[src/rtl/concat_packer_if.sv]
// Handshake bundle for concat_packer: field input side and packed-word output side.
// master = the environment driving fields and consuming words; slave = the packer.
interface concat_packer_if #(
  parameter int W = 3,
  parameter int N = 3
);
  localparam int CW = $clog2(N + 1);

  logic            in_valid;
  logic            in_ready;
  logic [W-1:0]    in_data;
  logic            in_last;
  logic            rep_mode;
  logic            out_valid;
  logic            out_ready;
  logic [N*W-1:0]  out_data;
  logic [CW-1:0]   out_count;

  modport master (
    output in_valid, in_data, in_last, rep_mode, out_ready,
    input  in_ready, out_valid, out_data, out_count
  );

  modport slave (
    input  in_valid, in_data, in_last, rep_mode, out_ready,
    output in_ready, out_valid, out_data, out_count
  );
endinterface

[src/rtl/concat_packer.sv]
// Packs W-bit fields into an N*W-bit word (first field in the MSBs), or replicates a
// single field N times; one word is held and presented until the consumer takes it.
module concat_packer #(
  parameter int W = 3,
  parameter int N = 3
) (
  input  logic           clk,
  input  logic           rst,
  concat_packer_if.slave bus
);
  localparam int CW = $clog2(N + 1);

  typedef enum logic [1:0] {IDLE, FILL, HOLD} state_e;

  state_e         state_q, state_d;
  logic [CW-1:0]  cnt_q, cnt_d;
  logic [N*W-1:0] acc_q, acc_d;
  logic           mode_q, mode_d;
  logic           accept;
  logic           xfer;
  logic           rep;

  // The word register doubles as the output, so HOLD stability comes for free.
  assign bus.out_valid = (state_q == HOLD);
  assign bus.in_ready  = (state_q != HOLD);
  assign bus.out_data  = acc_q;
  assign bus.out_count = cnt_q;

  assign accept = bus.in_valid && bus.in_ready;
  assign xfer   = bus.out_valid && bus.out_ready;
  assign rep    = (state_q == IDLE) ? bus.rep_mode : mode_q;

  // NOTE: every next-state variable gets its default first, so no path can infer a latch.
  always_comb begin
    state_d = state_q;
    cnt_d   = cnt_q;
    acc_d   = acc_q;
    mode_d  = mode_q;
    if (xfer) begin
      state_d = IDLE;
      cnt_d   = '0;
      acc_d   = '0;
      mode_d  = 1'b0;
    end else if (accept) begin
      mode_d = rep;
      if (rep) begin
        acc_d   = {N{bus.in_data}};
        cnt_d   = CW'(N);
        state_d = HOLD;
      end else begin
        for (int i = 0; i < N; i++) begin
          if (cnt_q == CW'(i)) acc_d[(N-1-i)*W +: W] = bus.in_data;
        end
        cnt_d   = cnt_q + CW'(1);
        state_d = (cnt_q == CW'(N - 1) || bus.in_last) ? HOLD : FILL;
      end
    end
  end

  // NOTE: state registers use non-blocking assignments so all flops update together.
  always_ff @(posedge clk) begin
    if (rst) begin
      state_q <= IDLE;
      cnt_q   <= '0;
      acc_q   <= '0;
      mode_q  <= 1'b0;
    end else begin
      state_q <= state_d;
      cnt_q   <= cnt_d;
      acc_q   <= acc_d;
      mode_q  <= mode_d;
    end
  end
endmodule

[src/flat_wrapper.sv]
// flat-port wrapper written by rule: the top's interface ports become plain ports
module concat_packer_flat 
#(
  parameter int W = 3,
  parameter int N = 3
)
  (clk, rst, bus_in_valid, bus_in_data, bus_in_last, bus_rep_mode, bus_out_ready, bus_in_ready, bus_out_valid, bus_out_data, bus_out_count);
  concat_packer_if #(.W(W), .N(N)) bus_i ();
  input  logic clk;
  input  logic rst;
  input wire logic [$bits(bus_i.in_valid)-1:0] bus_in_valid;
  input wire logic [$bits(bus_i.in_data)-1:0] bus_in_data;
  input wire logic [$bits(bus_i.in_last)-1:0] bus_in_last;
  input wire logic [$bits(bus_i.rep_mode)-1:0] bus_rep_mode;
  input wire logic [$bits(bus_i.out_ready)-1:0] bus_out_ready;
  output wire logic [$bits(bus_i.in_ready)-1:0] bus_in_ready;
  output wire logic [$bits(bus_i.out_valid)-1:0] bus_out_valid;
  output wire logic [$bits(bus_i.out_data)-1:0] bus_out_data;
  output wire logic [$bits(bus_i.out_count)-1:0] bus_out_count;
  assign bus_i.in_valid = bus_in_valid;
  assign bus_i.in_data = bus_in_data;
  assign bus_i.in_last = bus_in_last;
  assign bus_i.rep_mode = bus_rep_mode;
  assign bus_i.out_ready = bus_out_ready;
  assign bus_in_ready = bus_i.in_ready;
  assign bus_out_valid = bus_i.out_valid;
  assign bus_out_data = bus_i.out_data;
  assign bus_out_count = bus_i.out_count;
  concat_packer #(.W(W), .N(N)) u_core (.clk(clk), .rst(rst), .bus(bus_i));
endmodule
[config.mk]
export PLATFORM = ihp-sg13g2
export DESIGN_NAME = concat_packer_flat
export DESIGN_NICKNAME = d
export VERILOG_FILES = /design/src/rtl/concat_packer_if.sv /design/src/rtl/concat_packer.sv /design/src/flat_wrapper.sv
export SDC_FILE = /design/constraint.sdc
export NUM_CORES = 1
export LEC_CHECK = 0
export BUFFER_PORTS_ARGS = -buffer_cell sg13g2_buf_2
export CAP_MARGIN = 5
export CORE_AREA = 18 18 81 84
export DETAILED_ROUTE_END_ITERATION = 10
export DIE_AREA = 0 0 99 102
export PLACE_DENSITY = 0.66
export SETUP_SLACK_MARGIN = 0.02
export SYNTH_ARGS = -nofsm -noshare
export SYNTH_HDL_FRONTEND = slang
export SYNTH_SLANG_ARGS = --single-unit
[constraint.sdc]
create_clock -name clk -period 0.9 [get_ports clk]
set_input_delay 0.18 -clock clk [delete_from_list [all_inputs] [get_ports clk]]
set_output_delay 0.18 -clock clk [all_outputs]
set_load 0.005 [all_outputs]
* After elaboration in Yosys (flattened, before gate mapping)
Cells that the tools add are included.
** Cells by class
- $add $sub $neg :: 1
- Equal/unequal tests :: 4
- Multiplexer cells :: 8
- Reduce and logical (&&, ||, !) cells :: 12
** Operators with widths (count)
- $mux W3 :: 3
- $mux W9 :: 1
- $mux W2 :: 3
- $reduce_and A2 Y1 :: 3
- $reduce_bool A2 Y1 :: 3
- $eq A2 B2 Y1 const B :: 2
- $logic_not A2 Y1 :: 2
- $add A2 B1 Y2 const B :: 1
- $eq A2 B1 Y1 const B :: 1
- $logic_and A1 B1 Y1 :: 2
- $ne A2 B2 Y1 const B :: 1
- $reduce_or A2 Y1 :: 1
- $logic_or A1 B1 Y1 :: 1
- $mux W1 :: 1
** Storage, ports and cells
- Flip-flop bits (word level) :: 14
- Bits of input ports :: 9
- Output and inout bits :: 13
- Logic and storage cells :: 31

* Depth between registers and ports, before layout
Gate-level depths: netlist of run 1.
- Depth after elaboration :: 4
- Depth in mapped cells :: 6
- Mapped depth without buffers :: 5

* Worst setup path before layout of run 1
No wires, ideal clock.
- Path type :: flip-flop to flip-flop
- Start :: register u_core.state_q[1]
- End :: register u_core.acc_q[0] (netlist: u_core.bus.out_data[0])
- Library setup time :: 0.118 ns
- Arrival time :: 0.756 ns
- Data required time :: 0.782 ns
- Setup slack :: 0.026 ns
- Cell stages (with the launch flop) :: 5
- Buffers on the path :: 0
- Period minus slack after synthesis :: 0.874 ns
- Cells stage by stage :: dfrbpq_1 -> or2_1 -> a221oi_1 -> nor2_2 -> mux2_1
** Between the ends
- Word-level cells in the longest chain between the ends :: 4
- Elaborated cells on any way between the ends :: 10
- Those cells by class :: 2 x eq/ne; 2 x mux; 6 x reduce/logical
** Ends and longest elaborated chain
- start, declared :: line concat_packer.sv:15 : state_e state_q, state_d;
- start signal, assigned :: line concat_packer.sv:68 : state_q <= state_d;
- $logic_not A2 Y1 :: line concat_packer.sv:31 : assign rep = (state_q == IDLE) ? bus.rep_mode : mode_q;
- $mux W1 :: line concat_packer.sv:31
- $reduce_bool A2 Y1 (no source line)
- $reduce_and A2 Y1 (no source line)
- end signal, assigned :: line concat_packer.sv:65 : acc_q <= '0;
- end signal, assigned :: line concat_packer.sv:70 : acc_q <= acc_d;
- end, declared :: line concat_packer.sv:17 : logic [N*W-1:0] acc_q, acc_d;
Parallel ways exist; a longest one is shown, timed or not.
A chain may end at the register's enable or synchronous reset.

* Final worst setup path of run 1
- Start :: register u_core.state_q[0]
- End :: register u_core.acc_q[1] (netlist: u_core.bus.out_data[1])
Same word-level chain as after synthesis.

==> results of run 1 <==
==> path summary, 6_finish.rpt <==
path | startpoint | to | slack, ns | cells past startpoint
worst max register to register | u_core.state_q[0] | u_core.bus.out_data[1] | -0.05 | 4
worst min register to register | u_core.mode_q | u_core.mode_q | 0.35 | 2
worst max-delay path | u_core.state_q[0] | u_core.bus.out_data[1] | -0.05 | 4
worst min-delay path | bus_in_last | u_core.state_q[0] | 0.22 | 4
==> cell families (layout without fill, tap and decap cells) <==
| group | Yosys count | count (layout) | share of synthesized area [%] |
|---|---|---|---|
| simple gates | 25 | 25 | 17.2 |
| flops | 14 | 14 | 52.6 |
| compound gates | 12 | 12 | 9.87 |
| mux | 11 | 11 | 15.4 |
| buf+inv | 5 | 46 | 3.20 |
| other cells | 1 | 14 | 0.556 |
| xor+xnor | 1 | 1 | 1.11 |
==> layout make-up <==
type / instances / area [µm²] / area share, %
clock buffer: 3 / 27.2 / 1.54
inverter: 4 / 29.0 / 1.64
multi-input combinational: 49 / 577 / 32.6
sequential: 14 / 689 / 39.0
tie: 14 / 102 / 5.74
timing repair buffer: 39 / 345 / 19.5
==> critical path, cell delays in order, from the launching register on <==
cell and delay [ns]:
sg13g2_dfrbpq_2 0.22, sg13g2_or2_1 0.13, sg13g2_a221oi_1 0.23, sg13g2_nor2_2 0.11, sg13g2_mux2_1 0.15
==> report_power, final <==
| group | internal (mW) | switching (mW) | total (mW) |
|---|---|---|---|
| Sequential | 0.896 | 0.0208 | 0.916 |
| Combinational | 0.132 | 0.107 | 0.239 |
| Clock | 0.0673 | 0.121 | 0.189 |
==> synthesized netlist by cell type (all sizes together) <==
master  count  area share, %
a22oi       3            2.5
nor2        3            1.9
nand3       1           0.70
inv         4            2.1
a21o        1           0.97
nand2       3            1.7
a221oi      1            1.1
nor2b       2            1.4
or2         1           0.70
nor3        2            1.4
xor2        1            1.1
o21ai       3            2.1
and2       12            8.3
nand2b      1            1.1
mux2       11             15
dfrbpq     14             53
buf         1            1.1
tiehi       1           0.56
a21oi       4            3.2
==> metrics by stage <==
| stage | util, % | cells | area, µm² |
|---|---|---|---|
| 2_1_floorplan | - | 82 | 1400 |
| 3_3_place_gp | 41.9 | 114 | 1680 |
| 3_5_place_dp | 41.9 | 114 | 1680 |
| 4_1_cts | 43.8 | 121 | 1750 |
| 5_1_grt | 44.1 | 123 | 1770 |
| 6_report | 44.1 | 123 | 1770 |
==> flip-flops by register name (all words and copies together), names as in the netlist <==
| name | flops |
|---|---|
| u_core.bus.out_data | 9 |
| u_core.mode_q | 1 |
| u_core.bus.out_count | 2 |
| u_core.state_q | 2 |
==> routing by layer <==
metal | vias to the layer above | wire length (µm) | global-route usage [%] | part of all wire, %
Metal5 | - | 0 | 0 | 0
Metal4 | 0 | 28 | 0 | 1.1
Metal3 | 8 | 1170 | 6.43 | 46
Metal2 | 268 | 1360 | 8.18 | 53
Metal1 | 342 | - | - | -
==> timing repair <==
action	in CTS	in global routing
endpoints found under the hold margin	0	0
pin swaps	4	4
resized for setup	5	0
setup buffers	4	3
setup endpoints to repair	12	15
==> impl_results.rst, run 1 <==
.. list-table::
   :header-rows: 1

   * - Metric
     - Value
   * - GRT Residual Overflow
     - 0
   * - Maximum number of pins on one net before global-route repair
     - 9
   * - Height of the die
     - 102 µm
   * - Number of routed nets with antenna violations
     - 0
   * - Cell Rows
     - 17
   * - Worst slack after detailed placement
     - -0.0955 ns
   * - Post-synthesis area per instance
     - 18.9 µm²
   * - GRT Total Usage
     - 3.62%
   * - Post-detail-place hpwl
     - 1990 µm
   * - Outcome
     - finished with violations
   * - Die area
     - 0.0101 mm²
   * - Via count
     - 618
   * - Clock Root Buffer
     - sg13g2_buf_2
   * - Core footprint
     - 0.00401 mm²
   * - Share of the clock period used by the worst path
     - 106%
   * - Final wirelength
     - 2560 µm
   * - Clock transition time at the flip-flop clock pins of the worst setup and hold paths
     - 0.08 ns
   * - Sequential share of the synthesized area
     - 52.6%
   * - VDD IR max
     - 2370 µV
   * - Max-fanout violation count
     - 0
   * - Clock latency on the worst-skew pair
     - 0.18 ns
   * - Clock tree from TritonCTS
     - built
   * - Number of violations of the max-capacitance limit
     - 0
   * - Antenna cell count
     - 0
   * - Post-synth cell types
     - 23
   * - Final setup skew
     - 0.00904 ns
   * - GPL Wtd Cong
     - 0.503
   * - Number of levels the H-tree was split into
     - 1
   * - Maximum net fanout on the critical path
     - 4
   * - Final hold violations
     - 0
   * - Total power divided by cell area
     - 760 mW/mm²
   * - Starting DRC count in detailed routing
     - 27
   * - Setup repair after global routing missed its margin
     - true
   * - Post-detailed-route DRC marker count
     - 0
   * - Path category of the worst min-delay check
     - primary input to flop
   * - Count of inserted tapcells
     - 0
   * - Count of warnings emitted by yosys
     - 1
   * - Wire length of the first global-routing pass
     - 4010 µm
   * - Post-synthesis register bit count
     - 14
   * - Data arrival time of the critical path
     - 1.01 ns
   * - Count of pins on the block boundary
     - 22
   * - # setup viols final
     - 13
   * - Worst Max-Slew Pin Slew
     - 0.208 ns
   * - Hold Slack
     - 0.221 ns
   * - Crit end category
     - flop
   * - Ratio of cells with drive above 1 in the final layout
     - 30.9%
   * - Failing checks
     - setup timing
   * - Number of antenna violations at the first check in global routing
     - 0
   * - Static Leak
     - 142 nW
   * - Filler Cells Inserted
     - 281
   * - Initial Util
     - 32.5%
   * - Tot Pwr
     - 1.34 mW
   * - Detailed Routing Iterations Pass 1
     - 4
   * - Number of hold buffers added after cts
     - 0
   * - Required time at the endpoint of the critical path
     - 0.96 ns
   * - Gate Count Post-Synth
     - 69
   * - Number of global-route vias before repair
     - 655
   * - Commonest cells after routing, fill and taps aside
     - 28 x sg13g2_buf_2, 14 x sg13g2_tiehi, 13 x sg13g2_buf_1, 12 x sg13g2_and2_1, 12 x sg13g2_dfrbpq_1
   * - Die Width
     - 99 µm
   * - Netlist Area Pre-Place
     - 0.00130 mm²
   * - Synthesis-to-finish area growth
     - 35.6%
   * - Count of pins over their slew limit
     - 0
   * - Peak clock frequency supported by timing
     - 1050 MHz
   * - Final net count
     - 134
   * - Sum of negative setup slack
     - -0.402 ns
   * - Average via count per standard cell
     - 5.02
   * - Time the worst path needs with I/O delays and setup
     - 0.953 ns
   * - Critical path type
     - flop to flop
   * - Commonest non-fill, non-tap cell in the layout
     - sg13g2_buf_2
   * - Clock Sinks
     - 14
   * - Min setup slack post-route
     - -0.0533 ns
   * - Worst Setup Start Kind
     - flop
   * - Number of clock buffers inserted by TritonCTS
     - 3
   * - Quantity of I/O buffers inserted on ports
     - 21
   * - Worst slew margin
     - 91.7%
   * - Average wire length per cell after detail routing
     - 20.8 µm
   * - Maximum buffer depth of the clock tree
     - 2
Note: power is estimated with default switching activity, not from simulation.
==> inputs of run 2 (changes only) <==
CTS_CLUSTER_SIZE = 6   (was not set)
GPL_TIMING_DRIVEN = 0   (was not set)
==> run 2 against run 1 <==
Effect of this change:
- the flow still finishes with violations (setup timing)
- highest routed layer unchanged
- critical path type unchanged
- via count shrank 2.3%
- maximum frequency fell by 4.9%
- combinational power increased by 18%
- critical path depth rose by 2
- largest power group unchanged
- worst setup slack lost 0.049 ns
- non-clock buffer count fell by 2
- sequential share of layout area down 1.7 points
- routed wire length is 7.8% higher
- total power is 3.5% higher
- count of clock-buffer cells in the layout unchanged
- die area did not move
- hold slack gained 0.00063 ns
==> impl_results.rst, run 2 (synthesized netlist as in run 1, its figures left out) <==
.. list-table::
   :header-rows: 1

   * - Metric
     - Value
   * - Outcome
     - finished with violations
   * - Failing checks
     - setup timing
   * - Register-to-Register Setup Slack
     - -0.10 ns (-0.05 ns)
   * - Wire length of the first global-routing pass
     - 4080 µm (+1.8%)
   * - Worst slack after detailed placement
     - -0.190 ns (-0.0947 ns)
   * - Synthesis-to-finish area growth
     - 41.7%
   * - Commonest non-fill, non-tap cell in the layout
     - sg13g2_buf_2
   * - Final wirelength
     - 2760 µm (+7.8%)
   * - Count of pins over their slew limit
     - 0 (unchanged)
   * - Post-detail-place hpwl
     - 1970 µm (-0.84%)
   * - Number of violations of the max-capacitance limit
     - 0 (unchanged)
   * - Worst-case reg-to-reg path depth
     - 6 (+2)
   * - Maximum number of pins on one net before global-route repair
     - 9 (unchanged)
   * - Die Width
     - 99 µm (unchanged)
   * - GRT Residual Overflow
     - 0 (unchanged)
   * - End of the worst hold path
     - u_core.state_q[1]
   * - Data arrival time of the critical path
     - 1.07 ns (+0.06 ns)
   * - Die area
     - 0.0101 mm² (unchanged)
   * - Total length of routed Metal3 wires
     - 1180 µm (+0.51%)
   * - Count of inserted tapcells
     - 0 (unchanged)
   * - Final net count
     - 132 (-1.5%)
   * - Time the worst path needs with I/O delays and setup
     - 1.00 ns (+0.0493 ns)
   * - Final hold violations
     - 0 (unchanged)
   * - Sum of negative setup slack
     - -0.797 ns (-0.395 ns)
   * - Clock latency on the worst-skew pair
     - 0.18 ns (about the same)
   * - Number of flip-flops in the largest register
     - 9 (unchanged)
   * - Average via count per standard cell
     - 4.99 (-0.65%)
   * - Crit end category
     - flop
   * - Clock Root Buffer
     - sg13g2_buf_2
   * - # setup viols final
     - 13 (unchanged)
   * - Static Leak
     - 143 nW (+0.25%)
   * - Routed wl Metal4
     - 65 µm (+130%)
   * - Starting DRC count in detailed routing
     - 37 (+37%)
   * - Antenna cell count
     - 0 (unchanged)
   * - Max-fanout violation count
     - 0 (unchanged)
   * - Finished Core Util
     - 46.1% (+2.0 points)
   * - VDD IR max
     - 2550 µV (+7.8%)
   * - Peak clock frequency supported by timing
     - 997 MHz (-4.9%)
   * - Hold Slack
     - 0.222 ns (+0.000633 ns)
   * - Share of the clock period used by the worst path
     - 111% (+5.5 points)
   * - Quantity of I/O buffers inserted on ports
     - 21 (unchanged)
   * - Cell Rows
     - 17 (unchanged)
   * - Core footprint
     - 0.00401 mm² (unchanged)
   * - Number of antenna violations at the first check in global routing
     - 0 (unchanged)
   * - Post-detailed-route DRC marker count
     - 0 (unchanged)
   * - Number of hold buffers added after cts
     - 0 (unchanged)
   * - Clock tree from TritonCTS
     - built
   * - Min setup slack post-route
     - -0.103 ns (-0.0493 ns)
   * - Average wire length per cell after detail routing
     - 22.8 µm (+9.6%)
   * - Clock Sinks
     - 14 (unchanged)
   * - Via count
     - 604 (-2.3%)
   * - Count of pins on the block boundary
     - 22 (unchanged)
   * - Clock transition time at the flip-flop clock pins of the worst setup and hold paths
     - 0.08 ns (about the same)
   * - Commonest cells after routing, fill and taps aside
     - 28 x sg13g2_buf_2, 14 x sg13g2_tiehi, 12 x sg13g2_dfrbpq_1, 11 x sg13g2_and2_1, 10 x sg13g2_mux2_1
   * - Initial Util
     - 32.5% (unchanged)
   * - Critical path type
     - flop to flop
   * - Hold Startpoint
     - bus_in_last
   * - Worst slew margin
     - 92.0% (+0.27 points)
   * - Launching point of the worst reg2reg path
     - u_core.state_q[1]
   * - Number of global-route vias before repair
     - 631 (-3.7%)
   * - Total power divided by cell area
     - 753 mW/mm² (-0.96%)
   * - Post-Layout Cell Count
     - 121 (-1.6%)
   * - Worst Setup Start Kind
     - flop
   * - Critical R2R Capture
     - u_core.state_q[0]
   * - Post-route Metal2 wirelength
     - 1520 µm (+12%)
   * - Number of routed nets with antenna violations
     - 0 (unchanged)
   * - Final setup skew
     - 0.0121 ns (+0.00302 ns)
   * - Maximum net fanout on the critical path
     - 4 (unchanged)
   * - Number of levels the H-tree was split into
     - 1 (unchanged)
   * - Maximum buffer depth of the clock tree
     - 2 (unchanged)
   * - Detailed Routing Iterations Pass 1
     - 4 (unchanged)
   * - Post-route cell area
     - 0.00185 mm² (+4.5%)
   * - Worst Max-Slew Pin Slew
     - 0.202 ns (-0.00675 ns)
   * - Placed instance count
     - 104 (-8.8%)
   * - Ratio of cells with drive above 1 in the final layout
     - 36.4% (+5.5 points)
   * - GRT Total Usage
     - 3.81% (+0.19 points)
   * - Number of clock buffers inserted by TritonCTS
     - 3 (unchanged)
   * - Setup repair after global routing missed its margin
     - true
   * - Hold Path Cell Cnt
     - 3 (-1)
   * - Path category of the worst min-delay check
     - primary input to flop
   * - Tot Pwr
     - 1.39 mW (+3.5%)
   * - Placed inst area
     - 0.00160 mm² (-5.1%)
   * - Required time at the endpoint of the critical path
     - 0.96 ns (about the same)
   * - Height of the die
     - 102 µm (unchanged)
   * - GPL Wtd Cong
     - 0.497 (-1.1%)
## run 2: changes by cell type in the layout (fill, tap and decap cells not counted)
cell            change
sg13g2_a21oi_1      -1
sg13g2_buf_16       +1
sg13g2_and2_1       -1
sg13g2_a21oi_2      +1
sg13g2_and2_2       +1
sg13g2_buf_1        -6
sg13g2_buf_8        +3
## run 2: report_power, final
group          total (mW)  switching, mW  internal (mW)
Sequential          0.917         0.0218          0.895
Clock               0.192          0.125         0.0674
Combinational       0.282          0.117          0.164
## run 2: final cells by class
| cell class | instances | area, µm² |
|---|---|---|
| buffer | 1 | 23.6 |
| clock buffer | 3 | 27.2 |
| fill | 263 | 2160 |
| inverter | 4 | 29.0 |
| multi-input combinational | 49 | 584 |
| sequential | 14 | 689 |
| tie | 14 | 102 |
| timing repair buffer | 36 | 394 |
## run 2: worst max-delay path by stage
stage,startpoint,end,slack (ns),depth (start not counted)
after detailed placement,u_core.state_q[0],u_core.bus.out_data[1],-0.19,7
after CTS,u_core.state_q[1],u_core.bus.out_data[0],-0.05,4
final,u_core.state_q[1],u_core.state_q[0],-0.10,6
after global routing,u_core.state_q[1],u_core.state_q[0],-0.17,6
after floorplan,u_core.state_q[1],u_core.bus.out_data[0],0.03,4
after global placement,bus_rep_mode,u_core.bus.out_data[6],-0.08,5
## run 2: routing by layer
| metal | GRT usage [%] | part of all wire, % |
|---|---|---|
| Metal4 | 0 | 2.4 |
| Metal2 | 9.64 | 55 |
| Metal3 | 5.95 | 43 |
| Metal5 | 0 | 0 |
## run 2: what timing repair did
action                                  in CTS  in global routing
setup buffers                               11                  3
endpoints found under the hold margin        0                  0
endpoints found under the setup margin      12                 14
gates resized for setup                     12                  6
pin swaps                                    7                  4
## run 2: critical path, cell delays in order (launching register included)
cell             delay, ns
sg13g2_dfrbpq_2       0.23
sg13g2_or2_1          0.12
sg13g2_a221oi_1       0.19
sg13g2_buf_2          0.14
sg13g2_buf_1          0.08
sg13g2_a22oi_1        0.06
sg13g2_nor2_1         0.07
==> inputs of run 3 (changes only) <==
CELL_PAD_IN_SITES_DETAIL_PLACEMENT = 2   (was not set)
CELL_PAD_IN_SITES_GLOBAL_PLACEMENT = 2   (was not set)
CORE_AREA = not set   (was 18 18 81 84)
CORE_MARGIN = 18   (was not set)
CORE_UTILIZATION = 30   (was not set)
DIE_AREA = not set   (was 0 0 99 102)
PLACE_DENSITY = 0.83   (was 0.66)
==> run 3 against run 2 <==
Effect of this change:
- the run still ends with setup timing unresolved
- maximum frequency down 1.4%
- critical path type unchanged
- clock skew down 0.011 ns
- final cell count up 0.83%
- combinational power about the same
- critical endpoint is now u_core.bus.out_data[5]
- core utilization down 2.2 points
- largest cell class unchanged
- first-iteration DRC count down 54%
- total power down 0.21%
- register-to-register slack about the same
- hold slack better by 0.013 ns
- sequential power about the same
- die area up 2.9%
==> impl_results.rst, run 3 (synthesized netlist as in run 1, its figures left out) <==
.. list-table::
   :header-rows: 1

   * - Metric
     - Value
   * - Outcome
     - finished with violations
   * - Failing checks
     - setup timing
   * - Maximum buffer depth of the clock tree
     - 2 (unchanged)
   * - Commonest non-fill, non-tap cell in the layout
     - sg13g2_buf_2
   * - Static Leak
     - 150 nW (+5.5%)
   * - GRT Residual Overflow
     - 0 (unchanged)
   * - Total power divided by cell area
     - 754 mW/mm² (+0.18%)
   * - Number of antenna violations at the first check in global routing
     - 0 (unchanged)
   * - Part of the total power dissipated in sequential elements
     - 65.9% (about the same)
   * - Worst Max-Slew Pin Slew
     - 0.217 ns (+0.0155 ns)
   * - Critical path type
     - flop to flop
   * - Antenna cell count
     - 0 (unchanged)
   * - Starting DRC count in detailed routing
     - 17 (-54%)
   * - Share of the clock period used by the worst path
     - 113% (+1.6 points)
   * - Sum of negative setup slack
     - -1.09 ns (-0.288 ns)
   * - Clock Sinks
     - 14 (unchanged)
   * - Post-detail-place hpwl
     - 2250 µm (+14%)
   * - Number of flip-flops in the largest register
     - 9 (unchanged)
   * - Quantity of I/O buffers inserted on ports
     - 21 (unchanged)
   * - Hold Startpoint
     - bus_in_last
   * - Average via count per standard cell
     - 4.93 (-1.3%)
   * - Placed instance count
     - 104 (unchanged)
   * - Cell Rows
     - 17 (unchanged)
   * - Register-to-Register Setup Slack
     - -0.12 ns (about the same)
   * - Min setup slack post-route
     - -0.117 ns (-0.0146 ns)
   * - Post-Layout Cell Count
     - 122 (+0.83%)
   * - Critical path startpoint
     - u_core.state_q[0]
   * - Peak clock frequency supported by timing
     - 983 MHz (-1.4%)
   * - Net switching power
     - 0.262 mW (-0.66%)
   * - Average wire length per cell after detail routing
     - 24.4 µm (+6.7%)
   * - Post-detailed-route DRC marker count
     - 0 (unchanged)
   * - Ratio of cells with drive above 1 in the final layout
     - 32.0% (-4.4 points)
   * - Number of violations of the max-capacitance limit
     - 0 (unchanged)
   * - Clock transition time at the flip-flop clock pins of the worst setup and hold paths
     - 0.08 ns (about the same)
   * - Required time at the endpoint of the critical path
     - 0.97 ns (about the same)
   * - Clock network power share
     - 13.8% (about the same)
   * - Count of pins over their slew limit
     - 0 (unchanged)
   * - Wire length of the first global-routing pass
     - 4350 µm (+6.5%)
   * - Clock tree from TritonCTS
     - built
   * - GPL Wtd Cong
     - 0.512 (+2.9%)
   * - Number of routed nets with antenna violations
     - 0 (unchanged)
   * - Data arrival time of the critical path
     - 1.08 ns (about the same)
   * - Final setup skew
     - 0.00117 ns (-0.0109 ns)
   * - Share of power burned in combinational logic
     - 20.3% (about the same)
   * - Post-route cell area
     - 0.00184 mm² (-0.39%)
   * - Finished Core Util
     - 43.9% (-2.2 points)
   * - Core footprint
     - 0.00419 mm² (+4.6%)
   * - Switching share of total power
     - 18.9% (-0.085 points)
   * - Clock latency on the worst-skew pair
     - 0.17 ns (about the same)
   * - GRT Total Usage
     - 3.83% (+0.025 points)
   * - # setup viols final
     - 13 (unchanged)
   * - Time the worst path needs with I/O delays and setup
     - 1.02 ns (+0.0146 ns)
   * - Count of pins on the block boundary
     - 22 (unchanged)
   * - Filler Cells Inserted
     - 300 (+14%)
   * - Number of global-route vias before repair
     - 662 (+4.9%)
   * - Height of the die
     - 102 µm (about the same)
   * - Worst slack after detailed placement
     - -0.198 ns (-0.00799 ns)
   * - Maximum number of pins on one net before global-route repair
     - 9 (unchanged)
   * - Commonest cells after routing, fill and taps aside
     - 24 x sg13g2_buf_2, 14 x sg13g2_tiehi, 13 x sg13g2_dfrbpq_1, 12 x sg13g2_and2_1
   * - Final hold violations
     - 0 (unchanged)
   * - Path category of the worst min-delay check
     - primary input to flop
   * - Tot Pwr
     - 1.39 mW (-0.21%)
   * - Max-fanout violation count
     - 0 (unchanged)
   * - Maximum net fanout on the critical path
     - 4 (unchanged)
   * - Number of clock buffers inserted by TritonCTS
     - 3 (unchanged)
   * - Number of levels the H-tree was split into
     - 1 (unchanged)
   * - Synthesis-to-finish area growth
     - 41.2%
   * - Die area
     - 0.0104 mm² (+2.9%)
   * - Crit end category
     - flop
   * - Setup repair after global routing missed its margin
     - true
   * - Initial Util
     - 31.1% (-1.4 points)
   * - Die Width
     - 102 µm (+3.0%)
   * - Hold Slack
     - 0.235 ns (+0.0131 ns)
   * - Worst slew margin
     - 91.3% (-0.62 points)
   * - Via count
     - 601 (-0.50%)
   * - Final wirelength
     - 2970 µm (+7.6%)
   * - Count of inserted tapcells
     - 0 (unchanged)
   * - Placed inst area
     - 0.00160 mm² (unchanged)
   * - Worst Setup Start Kind
     - flop
   * - VDD IR max
     - 3070 µV (+20%)
   * - Internal Power
     - 1.13 mW (-0.10%)
   * - Launching point of the worst reg2reg path
     - u_core.state_q[0]
   * - Clock Root Buffer
     - sg13g2_buf_2
   * - Detailed Routing Iterations Pass 1
     - 4 (unchanged)
   * - Final net count
     - 133 (+0.76%)
## run 3: area by class of cell
| class | instances | area (µm²) | share of cell area (%) |
|---|---|---|---|
| plain buffers | 1 | 23.6 | 1.28 |
| clock buffers | 3 | 27.2 | 1.48 |
| inverters | 4 | 29.0 | 1.58 |
| multi-input cells | 49 | 577 | 31.3 |
| flip-flops and latches | 14 | 688 | 37.3 |
| tie cells | 14 | 102 | 5.52 |
| repair buffers | 37 | 396 | 21.5 |
## run 3: metal layers
layer   routed length [µm]  global-route usage [%]  vias up
Metal1                   -                       -      340
Metal4                  13                       0        0
Metal3                1310                    6.20        4
Metal5                   0                       0        -
Metal2                1650                    9.57      257
## run 3: timing repair
action,CTS,global route
pin swaps,6,3
setup buffers,7,8
gates resized for setup,5,9
hold buffers,0,0
endpoints found under the setup margin,12,15
## run 3: critical path, cell delays in order (launching register included)
cell and delay, ns:
sg13g2_dfrbpq_2 0.21, sg13g2_buf_1 0.08, sg13g2_inv_2 0.04, sg13g2_mux2_1 0.19
sg13g2_a22oi_1 0.11, sg13g2_buf_4 0.13, sg13g2_mux2_1 0.16
## run 3: final timing paths
check                            to  depth (start not counted)
max          u_core.bus.out_data[5]                          6
min               u_core.state_q[1]                          3
max reg2reg  u_core.bus.out_data[5]                          6
min reg2reg           u_core.mode_q                          2
## run 3: power groups by stage
| stage | sequential (mW) | clock [mW] | combinational [mW] |
|---|---|---|---|
| after global routing | 0.916 | 0.227 | 0.308 |
| final | 0.915 | 0.191 | 0.282 |
| after CTS | 0.913 | 0.202 | 0.227 |
| after detailed placement | 0.934 | 0 | 0.206 |
| after global placement | 0.932 | 0 | 0.200 |
| after floorplan | 0.930 | 0 | 0.127 |
